===== src/rtl/tick_gen.sv =====
// Multi-channel programmable tick generator: each channel is a phase accumulator
// (acc += INC, wrap at MOD) producing a registered single-cycle clock enable.
module tick_gen #(
    parameter int               NCH     = 3,
    parameter int               W       = 32,
    parameter int               CW      = (NCH > 1) ? $clog2(NCH) : 1,
    parameter logic [NCH*W-1:0] DEF_INC = {32'd115200, 32'd1, 32'd1},
    parameter logic [NCH*W-1:0] DEF_MOD = {32'd1000000000, 32'd1000, 32'd5}
) (
    input  logic           clock,
    input  logic           reset,
    input  logic [NCH-1:0] en,
    input  logic           cfg_valid,
    input  logic [CW-1:0]  cfg_chan,
    input  logic [W-1:0]   cfg_inc,
    input  logic [W-1:0]   cfg_mod,
    output logic           cfg_ready,
    output logic [NCH-1:0] tick,
    output logic [NCH-1:0] cfg_err
);

    function automatic logic illegal(input logic [W-1:0] inc, input logic [W-1:0] mod);
        return (inc == '0) || (mod == '0) || (inc > mod);
    endfunction

    logic cfg_ready_q;
    logic cfg_ready_d;
    logic wr_en;

    assign cfg_ready_d = 1'b1;
    assign wr_en       = cfg_valid & cfg_ready_q;
    assign cfg_ready   = cfg_ready_q;

    always_ff @(posedge clock) begin
        if (reset) begin
            cfg_ready_q <= 1'b0;
        end else begin
            cfg_ready_q <= cfg_ready_d;
        end
    end

    genvar gi;
    generate
        for (gi = 0; gi < NCH; gi++) begin : g_ch
            logic [W-1:0] acc_q, acc_d;
            logic [W-1:0] inc_q, inc_d;
            logic [W-1:0] mod_q, mod_d;
            logic         tick_q, tick_d;
            logic         err_q, err_d;
            logic [W:0]   sum;

            always_comb begin
                acc_d  = acc_q;
                inc_d  = inc_q;
                mod_d  = mod_q;
                err_d  = err_q;
                tick_d = 1'b0;
                // One extra bit so acc+inc can never wrap before the MOD compare
                sum    = {1'b0, acc_q} + {1'b0, inc_q};
                if (wr_en && (cfg_chan == CW'(gi))) begin
                    inc_d = cfg_inc;
                    mod_d = cfg_mod;
                    acc_d = '0;
                    err_d = illegal(cfg_inc, cfg_mod);
                end else if (en[gi] && !err_q) begin
                    if (sum >= {1'b0, mod_q}) begin
                        acc_d  = W'(sum - {1'b0, mod_q});
                        tick_d = 1'b1;
                    end else begin
                        acc_d  = sum[W-1:0];
                    end
                end
            end

            always_ff @(posedge clock) begin
                if (reset) begin
                    acc_q  <= '0;
                    inc_q  <= DEF_INC[gi*W +: W];
                    mod_q  <= DEF_MOD[gi*W +: W];
                    tick_q <= 1'b0;
                    err_q  <= illegal(DEF_INC[gi*W +: W], DEF_MOD[gi*W +: W]);
                end else begin
                    acc_q  <= acc_d;
                    inc_q  <= inc_d;
                    mod_q  <= mod_d;
                    tick_q <= tick_d;
                    err_q  <= err_d;
                end
            end

            assign tick[gi]    = tick_q;
            assign cfg_err[gi] = err_q;
        end
    endgenerate

endmodule


===== config.mk =====
export PLATFORM = ihp-sg13g2
export DESIGN_NAME = tick_gen
export DESIGN_NICKNAME = d
export VERILOG_FILES = /design/src/rtl/tick_gen.sv
export SDC_FILE = /design/constraint.sdc
export NUM_CORES = 1
export LEC_CHECK = 0
export BUFFER_PORTS_ARGS = -buffer_cell sg13g2_buf_2
export CAP_MARGIN = 20
export CORE_MARGIN = 18
export CORE_UTILIZATION = 58
export DETAILED_ROUTE_END_ITERATION = 8
export MAX_ROUTING_LAYER = Metal4
export PLACE_DENSITY = 0.77
export SLEW_MARGIN = 0
export SYNTH_ARGS = -nofsm -noshare
export SYNTH_HDL_FRONTEND = slang
export SYNTH_SLANG_ARGS = --single-unit

===== constraint.sdc =====
create_clock -name clock -period 4.2 [get_ports clock]
set_input_delay 0.21 -clock clock [delete_from_list [all_inputs] [get_ports clock]]
set_output_delay 0.21 -clock clock [all_outputs]
set_load 0.05 [all_outputs]

===== ihp-sg13g2_excerpts/config.mk =====
# From ihp-sg13g2/config.mk (excerpt)
# A value set with ?= is a default, which the design's own settings replace.
export DONT_USE_CELLS += \
sg13g2_lgcp_1 \
sg13g2_sighold \
sg13g2_slgcp_1 \
sg13g2_dfrbp_2
export MIN_ROUTING_LAYER    ?= Metal2
export MAX_ROUTING_LAYER    ?= Metal5

===== ihp-sg13g2_excerpts/tech.lef =====
# From ihp-sg13g2/lef/sg13g2_tech.lef (excerpt)
LAYER Metal2
  TYPE ROUTING ;
  DIRECTION VERTICAL ;
  PITCH 0.48 ;
  WIDTH 0.20 ;
END Metal2
LAYER Metal3
  TYPE ROUTING ;
  DIRECTION HORIZONTAL ;
  PITCH 0.42 ;
  WIDTH 0.20 ;
END Metal3
LAYER Metal4
  TYPE ROUTING ;
  DIRECTION VERTICAL ;
  PITCH 0.48 ;
  WIDTH 0.20 ;
END Metal4
LAYER Metal5
  TYPE ROUTING ;
  DIRECTION HORIZONTAL ;
  PITCH 0.42 ;
  WIDTH 0.20 ;
END Metal5
# From ihp-sg13g2/lef/sg13g2_stdcell.lef (excerpt)
SITE CoreSite
  CLASS CORE ;
  SIZE 0.48 BY 3.78 ;
END CoreSite

===== ihp-sg13g2_excerpts/setRC.tcl =====
# From ihp-sg13g2/setRC.tcl (excerpt)
# Resistance in kohm and capacitance in pF, per um of wire. Final timing uses extracted values instead.
set_layer_rc -layer Metal2 -resistance 2.53519E-03 -capacitance 1.69121E-04
set_layer_rc -layer Metal3 -resistance 1.54329E-03 -capacitance 1.82832E-04
set_layer_rc -layer Metal4 -resistance 6.31424E-04 -capacitance 1.66454E-04
set_layer_rc -layer Metal5 -resistance 6.84051E-04 -capacitance 8.57431E-05
set_wire_rc -signal -resistance 2.07259E-03 -capacitance 1.73072E-04
set_wire_rc -clock -resistance 2.48603E-03 -capacitance 1.44812E-04

===== ihp-sg13g2_excerpts/cells.lib =====
/* Parts of the Liberty data used for synthesis and timing (excerpt, values as in the source).
   Cells: for some kinds of gate, the type with the most total area after synthesis. Some cells of
   the worst setup path after synthesis are included. Delay tables are given for some arcs of that
   path. Of an arc's conditions, only those that set its delay on the path are kept. Everything else
   is left out. */
/* ihp-sg13g2/lib/sg13g2_stdcell_typ_1p20V_25C.lib */
library (sg13g2_stdcell_typ_1p20V_25C) {
  delay_model : table_lookup;
  capacitive_load_unit (1,pf);
  leakage_power_unit : "1pW";
  time_unit : "1ns";
  voltage_unit : "1V";
  nom_temperature : 25;
  nom_voltage : 1.2;
  operating_conditions (sg13g2_stdcell_typ_1p20V_25C) {
    process : 1;
    temperature : 25;
    voltage : 1.2;
  }
  lu_table_template (TIMING_DELAY_7x7ds1) {
    variable_1 : input_net_transition;
    variable_2 : total_output_net_capacitance;
  }
  cell (sg13g2_a22oi_1) {
    area : 10.8486;
    pin (Y) {
      direction : "output";
      function : "!((A1*A2)+(B1*B2))";
      timing () {
        related_pin : "A2";
        timing_sense : negative_unate;
        timing_type : combinational;
        when : "(A1 * B1)";
        cell_rise (TIMING_DELAY_7x7ds1) {
          index_1 ("0.0186, 0.0966, 0.174, 0.3294, 0.6408, 1.263, 2.5074");
          index_2 ("0.001, 0.0234, 0.039, 0.0648, 0.108, 0.18, 0.3");
          values ( \
            "0.0613914, 0.19217, 0.281642, 0.430346, 0.678371, 1.09188, 1.78201", \
            "0.0914372, 0.225951, 0.315976, 0.46448, 0.713476, 1.12657, 1.81727", \
            "0.110246, 0.254308, 0.345001, 0.493732, 0.742196, 1.15669, 1.84546", \
            "0.135567, 0.304329, 0.400462, 0.552075, 0.801306, 1.21529, 1.90483", \
            "0.166234, 0.383976, 0.495571, 0.660718, 0.918833, 1.33579, 2.02576", \
            "0.19977, 0.497113, 0.636707, 0.833165, 1.12242, 1.56313, 2.26241", \
            "0.24372, 0.647254, 0.836079, 1.09066, 1.4424, 1.95054, 2.70573" \
          );
        }
      }
    }
    pin (A1) {
      direction : "input";
      capacitance : 0.00310361;
      rise_capacitance : 0.00308057;
      fall_capacitance : 0.00312665;
    }
    pin (A2) {
      direction : "input";
      capacitance : 0.00309569;
      rise_capacitance : 0.00314706;
      fall_capacitance : 0.00304433;
    }
    pin (B1) {
      direction : "input";
      capacitance : 0.00303787;
      rise_capacitance : 0.00317505;
      fall_capacitance : 0.0029007;
    }
    pin (B2) {
      direction : "input";
      capacitance : 0.00301539;
      rise_capacitance : 0.00307879;
      fall_capacitance : 0.002952;
    }
  }
  cell (sg13g2_buf_1) {
    area : 7.2576;
    cell_leakage_power : 110.317;
    pin (X) {
      direction : "output";
      function : "A";
    }
    pin (A) {
      direction : "input";
      capacitance : 0.00226339;
      rise_capacitance : 0.00229273;
      fall_capacitance : 0.00223405;
    }
  }
  cell (sg13g2_dfrbpq_1) {
    area : 48.9888;
    cell_leakage_power : 510.516;
    pin (Q) {
      direction : "output";
      function : "IQ";
    }
    pin (CLK) {
      direction : "input";
      capacitance : 0.00276968;
      rise_capacitance : 0.00296935;
      fall_capacitance : 0.00253673;
    }
    pin (D) {
      direction : "input";
      capacitance : 0.00141962;
      rise_capacitance : 0.00140953;
      fall_capacitance : 0.00142972;
    }
    pin (RESET_B) {
      direction : "input";
      capacitance : 0.00508666;
      rise_capacitance : 0.00509659;
      fall_capacitance : 0.00507838;
    }
    ff (IQ,IQN) {
      clear : "RESET_B'";
      clocked_on : "CLK";
      next_state : "D";
    }
  }
  cell (sg13g2_nand2_1) {
    area : 7.2576;
    cell_leakage_power : 81.2456;
    pin (Y) {
      direction : "output";
      function : "!(A*B)";
    }
    pin (A) {
      direction : "input";
      capacitance : 0.00288593;
      rise_capacitance : 0.00292764;
      fall_capacitance : 0.00284422;
    }
    pin (B) {
      direction : "input";
      capacitance : 0.00297812;
      rise_capacitance : 0.00309603;
      fall_capacitance : 0.0028602;
    }
  }
  cell (sg13g2_nand4_1) {
    area : 10.8864;
    pin (Y) {
      direction : "output";
      function : "!(A*B*C*D)";
      timing () {
        related_pin : "A";
        timing_sense : negative_unate;
        timing_type : combinational;
        cell_fall (TIMING_DELAY_7x7ds1) {
          index_1 ("0.0186, 0.0966, 0.174, 0.3294, 0.6408, 1.263, 2.5074");
          index_2 ("0.001, 0.0234, 0.039, 0.0648, 0.108, 0.18, 0.3");
          values ( \
            "0.0571422, 0.23621, 0.358715, 0.560983, 0.899797, 1.46363, 2.40448", \
            "0.0832838, 0.269501, 0.392465, 0.595222, 0.934148, 1.49842, 2.43911", \
            "0.101703, 0.302745, 0.426483, 0.629321, 0.968394, 1.53301, 2.47339", \
            "0.128065, 0.362824, 0.492718, 0.69756, 1.03638, 1.60097, 2.54196", \
            "0.166688, 0.458366, 0.607765, 0.829731, 1.17673, 1.74079, 2.68016", \
            "0.222943, 0.598115, 0.783269, 1.04512, 1.43144, 2.02012, 2.9652", \
            "0.306275, 0.798252, 1.03454, 1.36326, 1.83016, 2.50546, 3.51282" \
          );
        }
      }
    }
    pin (A) {
      direction : "input";
      capacitance : 0.00287103;
      rise_capacitance : 0.00290247;
      fall_capacitance : 0.00283958;
    }
    pin (B) {
      direction : "input";
      capacitance : 0.00301034;
      rise_capacitance : 0.00310698;
      fall_capacitance : 0.00291369;
    }
    pin (C) {
      direction : "input";
      capacitance : 0.00302907;
      rise_capacitance : 0.00313842;
      fall_capacitance : 0.00291972;
    }
    pin (D) {
      direction : "input";
      capacitance : 0.00299934;
      rise_capacitance : 0.00312127;
      fall_capacitance : 0.00287742;
    }
  }
  cell (sg13g2_nor2_1) {
    area : 7.2576;
    cell_leakage_power : 82.9235;
    pin (Y) {
      direction : "output";
      function : "!(A+B)";
    }
    pin (A) {
      direction : "input";
      capacitance : 0.00304068;
      rise_capacitance : 0.00301218;
      fall_capacitance : 0.00306918;
    }
    pin (B) {
      direction : "input";
      capacitance : 0.00291906;
      rise_capacitance : 0.00299277;
      fall_capacitance : 0.00284534;
    }
  }
  cell (sg13g2_xnor2_1) {
    area : 14.5152;
    cell_leakage_power : 194.767;
    pin (Y) {
      direction : "output";
      function : "!(A^B)";
    }
    pin (A) {
      direction : "input";
      capacitance : 0.00562179;
      rise_capacitance : 0.00565498;
      fall_capacitance : 0.0055886;
    }
    pin (B) {
      direction : "input";
      capacitance : 0.00508831;
      rise_capacitance : 0.00510961;
      fall_capacitance : 0.00506701;
    }
  }
}

# ---- After elaboration in Yosys (flattened, before gate mapping)
# Cells that the tools add are included.
# W data, S select, Z words.
dict set report op_classes {
  n_addsub 6
  magnitude_cmp 4
  eq_ne 2
  mux 7
  bitwise_logic 4
  reduce_logical 20
}
# operator count
set ops {}
lappend ops {{$add A32 B32 Y33} 3}
lappend ops {{$ge A33 B32 Y1} 3}
lappend ops {{$mux W32} 3}
lappend ops {{$sub A32 B32 Y32} 3}
lappend ops {{$logic_not A32 Y1} 2}
lappend ops {{$gt A32 B32 Y1} 1}
lappend ops {{$reduce_or A3 Y1} 3}
lappend ops {{$logic_and A1 B1 Y1} 6}
lappend ops {{$reduce_or A2 Y1} 3}
lappend ops {{$mux W1} 4}
lappend ops {{$logic_not A1 Y1} 3}
lappend ops {{$not A1 Y1} 3}
lappend ops {{$eq A2 B1 Y1 const B} 1}
lappend ops {{$eq A2 B2 Y1 const B} 1}
lappend ops {{$logic_not A2 Y1} 1}
lappend ops {{$logic_or A1 B1 Y1} 2}
lappend ops {{$and A1 B1 Y1} 1}
dict set report totals {
  reg_bits 295
  in_bits 72
  output_inout_bits 7
}

# ---- Depth between registers and ports, before layout
dict set report depth {
  depth_word 4
  mapped_depth 42
  mapped_depth_nobuf 28
}

# ---- Least setup slack after synthesis
# Ideal clock, no wire load.
dict set report synth_timing {
  kind {register to register}
  start {reg g_ch[0].acc_q[0]}
  end {reg g_ch[0].acc_q[1]}
  setup_time_ns 0.118
  arrival_time_ns 4.412
  required_time_ns 4.082
  path_slack_ns -0.330
  stages_incl_launch_ff 38
  period_less_slack_ns 4.530
  cell_sequence {dfrbpq_1 -> buf_8 -> a22oi_1 -> o21ai_1 -> buf_4 -> a221oi_1 -> or4_1 -> buf_2 -> nand4_1 -> a221oi_1 -> a21oi_2 -> a21o_1 -> a21o_1 -> buf_4 -> o21ai_1 -> nand3_1 -> a21o_1 -> buf_4 -> [... 2 more ...] -> and4_1 -> o21ai_1 -> nand4_1 -> nand4_1 -> buf_4 -> a221oi_1 -> and3_1 -> buf_2 -> o21ai_1 -> a221oi_1 -> buf_2 -> o21ai_1 -> or3_1 -> buf_4 -> o21ai_1 -> or3_1 -> nand4_1 -> mux2_1}
}
dict set report synth_between {
  elab_chain_len 3
  word_cells_on_any_way 4
}
# item line
set synth_rtl {}
lappend synth_rtl {{start: declaration} 45} ;# logic [W-1:0] acc_q, acc_d;
lappend synth_rtl {{start signal: assignment} 77} ;# acc_q <= '0;
lappend synth_rtl {{start signal: assignment} 83} ;# acc_q <= acc_d;
lappend synth_rtl {{$add A32 B32 Y33 *} 59} ;# sum = {1'b0, acc_q} + {1'b0, inc_q};
lappend synth_rtl {{$sub A32 B32 Y32 or $ge A33 B32 Y1 (tied branches)} {67, 66}}
lappend synth_rtl {{$mux W32 *} 66} ;# if (sum >= {1'b0, mod_q}) begin
# Mark *: on every way between the ends. The rest lies on a longest branch, timed or not.
# A chain may end at the register's enable or synchronous reset.

# ---- Worst setup path in the final report
dict set report layout_timing {
  start {reg g_ch[0].acc_q[1]}
  end {reg g_ch[0].acc_q[24]}
}
# Same word-level chain as after synthesis.

# ---- The excerpt's cells in the synthesized netlist
# cell count area_um2
set synth_cell_usage {}
lappend synth_cell_usage {dfrbpq_1 295 14451.7}
lappend synth_cell_usage {xnor2_1 289 4194.9}
lappend synth_cell_usage {buf_1 434 3149.8}
lappend synth_cell_usage {nand2_1 398 2888.5}
lappend synth_cell_usage {nor2_1 350 2540.2}
lappend synth_cell_usage {a22oi_1 167 1811.7}
lappend synth_cell_usage {nand4_1 44 479.0}
lappend synth_cell_usage {{types not in the excerpt (26)} 1593 15170.2}
lappend synth_cell_usage {total 3570 44686.0}

# ---- Cell delays on the worst setup path before layout
# Ideal clock, no wire load.
dict set report synth_launch {
  kind {register to register}
  launch_clock_arrival_ns 0.0000
}
# cell arc edges input_transition_ns load_cap_pF cell_delay_ns t_out_ns
set synth_path_arcs {}
lappend synth_path_arcs {dfrbpq_1 {CLK -> Q} {rise -> fall} 0.0000 0.0084 0.1635 0.1635}
lappend synth_path_arcs {buf_8 {A -> X} {fall -> fall} 0.0358 0.0214 0.0784 0.2419}
lappend synth_path_arcs {a22oi_1 {A2 -> Y} {fall -> rise} 0.0242 0.0096 0.1140 0.3559}
lappend synth_path_arcs {o21ai_1 {A2 -> Y} {rise -> fall} 0.1206 0.0036 0.0791 0.4350}
lappend synth_path_arcs {buf_4 {A -> X} {fall -> fall} 0.0489 0.0208 0.0908 0.5258}
lappend synth_path_arcs {a221oi_1 {B1 -> Y} {fall -> rise} 0.0318 0.0050 0.1362 0.6620}
lappend synth_path_arcs {or4_1 {C -> X} {rise -> rise} 0.1326 0.0027 0.1200 0.7820}
lappend synth_path_arcs {buf_2 {A -> X} {rise -> rise} 0.0267 0.0094 0.0728 0.8548}
lappend synth_path_arcs {nand4_1 {C -> Y} {rise -> fall} 0.0315 0.0030 0.0990 0.9538}
lappend synth_path_arcs {a221oi_1 {A2 -> Y} {fall -> rise} 0.0760 0.0118 0.2378 1.1916}
lappend synth_path_arcs {a21oi_2 {A2 -> Y} {rise -> fall} 0.2166 0.0154 0.1339 1.3255}
lappend synth_path_arcs {a21o_1 {A1 -> X} {fall -> fall} 0.0856 0.0028 0.1228 1.4482}
lappend synth_path_arcs {{[... 14 more ...]} n/a n/a n/a n/a n/a n/a}
lappend synth_path_arcs {and3_1 {B -> X} {rise -> rise} 0.1022 0.0027 0.1371 3.2190}
lappend synth_path_arcs {buf_2 {A -> X} {rise -> rise} 0.0320 0.0094 0.0754 3.2944}
lappend synth_path_arcs {o21ai_1 {A1 -> Y} {rise -> fall} 0.0318 0.0082 0.0820 3.3765}
lappend synth_path_arcs {a221oi_1 {B2 -> Y} {fall -> rise} 0.0683 0.0027 0.1407 3.5171}
lappend synth_path_arcs {buf_2 {A -> X} {rise -> rise} 0.1052 0.0145 0.1173 3.6344}
lappend synth_path_arcs {o21ai_1 {A1 -> Y} {rise -> fall} 0.0444 0.0075 0.0838 3.7182}
lappend synth_path_arcs {or3_1 {C -> X} {fall -> fall} 0.0656 0.0036 0.1384 3.8566}
lappend synth_path_arcs {buf_4 {A -> X} {fall -> fall} 0.0362 0.0206 0.0845 3.9412}
lappend synth_path_arcs {o21ai_1 {A1 -> Y} {fall -> rise} 0.0312 0.0085 0.1242 4.0654}
lappend synth_path_arcs {or3_1 {C -> X} {rise -> rise} 0.1210 0.0029 0.1055 4.1710}
lappend synth_path_arcs {nand4_1 {A -> Y} {rise -> fall} 0.0268 0.0050 0.0920 4.2630}
lappend synth_path_arcs {mux2_1 {S -> X} {fall -> rise} 0.0945 0.0014 0.1492 4.4122}
dict set report synth_path_end {
  arrival_time_ns 4.4122
  required_time_ns 4.0820
  path_slack_ns -0.3303
}

==> impl_metrics.yaml <==
timing:
  fin_worst_skew_ps: 15.0
  worstMarginPinSlew_ps: 998
  setup_slack_ps: -761
  finalSetupViolations: 99
  maxSlewViolCount: 0
  finalHoldViolCount: 0
  timing.hold.ws_ps: 124
  period_minus_slack_ps: 4960
  max_freq_mhz: 202
  drv_fanout: 0
  finalCritPeriodShare: 1.18
  rsz0062_at_grt: "yes"
  slew_headroom: 0.602
  setup_tns_ps: -45730
critical_path:
  ff2ff_path_depth: 37
  r2r-start: "g_ch[0].acc_q[1]"
  worstSetupStartpointType: "flip-flop"
  worst_setup_path_end_kind: "flip-flop"
  crit_type: "flip-flop to flip-flop"
  worstReg2RegEnd: "g_ch[0].acc_q[24]"
  reg2reg_slack_ps: -760
  cp.required_ps: 4390
  slowest_stage: "a221oi_1"
  startpoint: "g_ch[0].acc_q[1]"
  max_stage_delay_ps: 240
  crit_fanout: 5
  critPathArrivalTime_ps: 5150
synth:
  synth_flop_cell: "dfrbpq_1"
  synth.most_common_cell: "buf_1"
  yosys.area.top_type: "dfrbpq_1"
  yosys_warnings: 1
  synth_top_area_share: 0.323
  synth_seq_cells: 295
  avgSynthCellArea_um2: 12.5
  ys_top_cells_by_count: "buf_1, nand2_1, nor2_1"
  syn_area_um2: 44700
  seq_area_frac_synth: 0.323
  ys_top_cells_by_area: "dfrbpq_1, xnor2_1, buf_1, nand2_1, nor2_1"
  synth_cells: 3570
  ys_types: 33
run:
  cap_violations: 0
worst_hold_path:
  hold_depth: 3
  hold_class: "input pin to flip-flop"
  min_to: "g_ch[2].mod_q[3]"
  hold_start: "cfg_mod[3]"
clocking:
  clkLatencyLatePin_ps: 330
  cts_tree: "built"
  cts_sinks: 295
  cts-htree-levels: 3
  cts_buffers: 46
  cts_root_buf: "buf_8"
  path_clk_slew_ps: 30
  ctsHoldBuffers: 0
  clockBufferDepth: 3
finish:
  drive_gt1_frac: 0.102
  antenna_cells: 0
  area_growth_pct: 20.4
  design_area_um2: 53800
  fin_cells: 4333
  nFillCells: 3646
  fin_nets: 4403
placement:
  place_area_um2: 48500
  gp_congestion: 0.623
  place_hpwl_um: 79900
  portBuffers: 78
  dp.cells: 4051
power:
  power.density_nw_per_um2: 206
  p_leak_nw: 1740
  finalPower_mw: 11.1
  irDropWorstVdd_mv: 6.42
detailed_routing:
  top_layer: "Metal4"
  drtAntennaViolNets: 0
  wl_um: 108000
  dr.pass1.iters: 5
  drt-metal2-wl_um: 53000
  viasPerCell: 6.15
  drtIter0Drc: 2177
  route.detailed.drc: 0
  vias: 26600
  wl_metal3_um: 42900
  wl_per_cell_um: 24.9
  metal4_length_um: 12000
status:
  status: "complete, but fails checks"
  violations: "setup timing"
grt:
  grt-ovfl-total: 0
  grt_pass1_wl_um: 167000
  grt_max_degree: 9
  antenna_found_initial: 0
  grt_util_all_layers: 0.194
  grt_pass1_vias: 24900
floorplan:
  tap_cells: 0
  die_w_um: 314
  initial_core_util: 0.585
  die_area_um2: 98300
  core_um2: 76400
  rows: 73
  ios: 79
  die_height_um: 314
[area by class of cell]
| cell class | count | area [um2] | area share |
|---|---|---|---|
| Clock buffer | 49 | 2030 | 0.0377 |
| Timing Repair Buffer | 919 | 7810 | 0.145 |
| Multi-Input combinational cell | 2514 | 26000 | 0.482 |
| Clock inverter | 1 | 5.44 | 0.000101 |
| Tie cell | 295 | 2140 | 0.0398 |
| Inverter | 260 | 1420 | 0.0263 |
| Sequential cell | 295 | 14500 | 0.269 |
[cells by family after synthesis]
kind of cell,synth area share
simple gates,0.271
buf+inv,0.118
compound gates,0.163
xor+xnor,0.123
flops,0.323
mux,0.00203
other cells,0.000162
[cell usage in the layout (no fill, tap or decap), types with 38 or more instances in the layout]
cell type and instances:
nor2b_1 54, dfrbpq_1 285, a21oi_2 46, nor2_2 65
xnor2_1 289, nand2b_1 46, inv_1 261, nor4_1 38
nand2_1 373, or2_1 65, buf_1 732, a22oi_1 167
a221oi_1 45, nand3_1 119, buf_16 52, nand4_1 44
a21o_1 60, tiehi 295, buf_2 146, a21oi_1 215
nor2_1 285, o21ai_1 183, nor3_1 76, xor2_1 89
and2_1 71
[state kept, by name (all words and copies together), names as in the netlist]
register,count
cfg_ready,1
g_ch.inc_q,96
g_ch.mod_q,96
g_ch.err_q,3
g_ch.tick_q,3
g_ch.acc_q,96
[layer usage]
layer / track usage / vias to the layer above
Metal4: 0.0247 / 0
Metal3: 0.199 / 1627
Metal1: - / 13100
Metal2: 0.357 / 11900
Metal5: - / -
[where the power goes]
part	internal, mW	total (mW)	switching (mW)
Sequential	4.12	4.33	0.210
Combinational	2.10	4.32	2.22
Clock	1.54	2.43	0.889
Total	7.75	11.1	3.32
[what timing repair did]
action / 4_1_cts / 5_1_grt
setup endpoints to repair: 99 / 99
setup buffers: 223 / 55
pin swaps: 170 / 139
gates resized for setup: 154 / 114
[worst max-delay path by stage]
| stage | slack, ps | depth (start not counted) | to |
|---|---|---|---|
| floorplan | -260 | 37 | g_ch[0].acc_q[1] |
| global placement | -440 | 35 | g_ch[0].acc_q[23] |
| detailed placement | -600 | 33 | g_ch[0].acc_q[22] |
| CTS | -500 | 34 | g_ch[0].acc_q[1] |
| global route | -1140 | 37 | g_ch[0].acc_q[1] |
| finish | -760 | 37 | g_ch[0].acc_q[24] |
[worst max-delay path, delay by kind of cell (launching register included)]
family,cells,cell delay [ps]
AO/OA/AOI/OAI,16,2140
AND/OR/NAND/NOR,10,1320
buffers and inverters,9,890
XOR/XNOR,2,240
flip-flops,1,200
[stage by stage]
step	utilization	setup WS (ps)
floorplan	-	-263
global placement	0.634	-437
detailed placement	0.634	-602
CTS	0.695	-500
global route	0.704	-1140
finish	0.704	-761
Power figures use the tool's default switching activity.
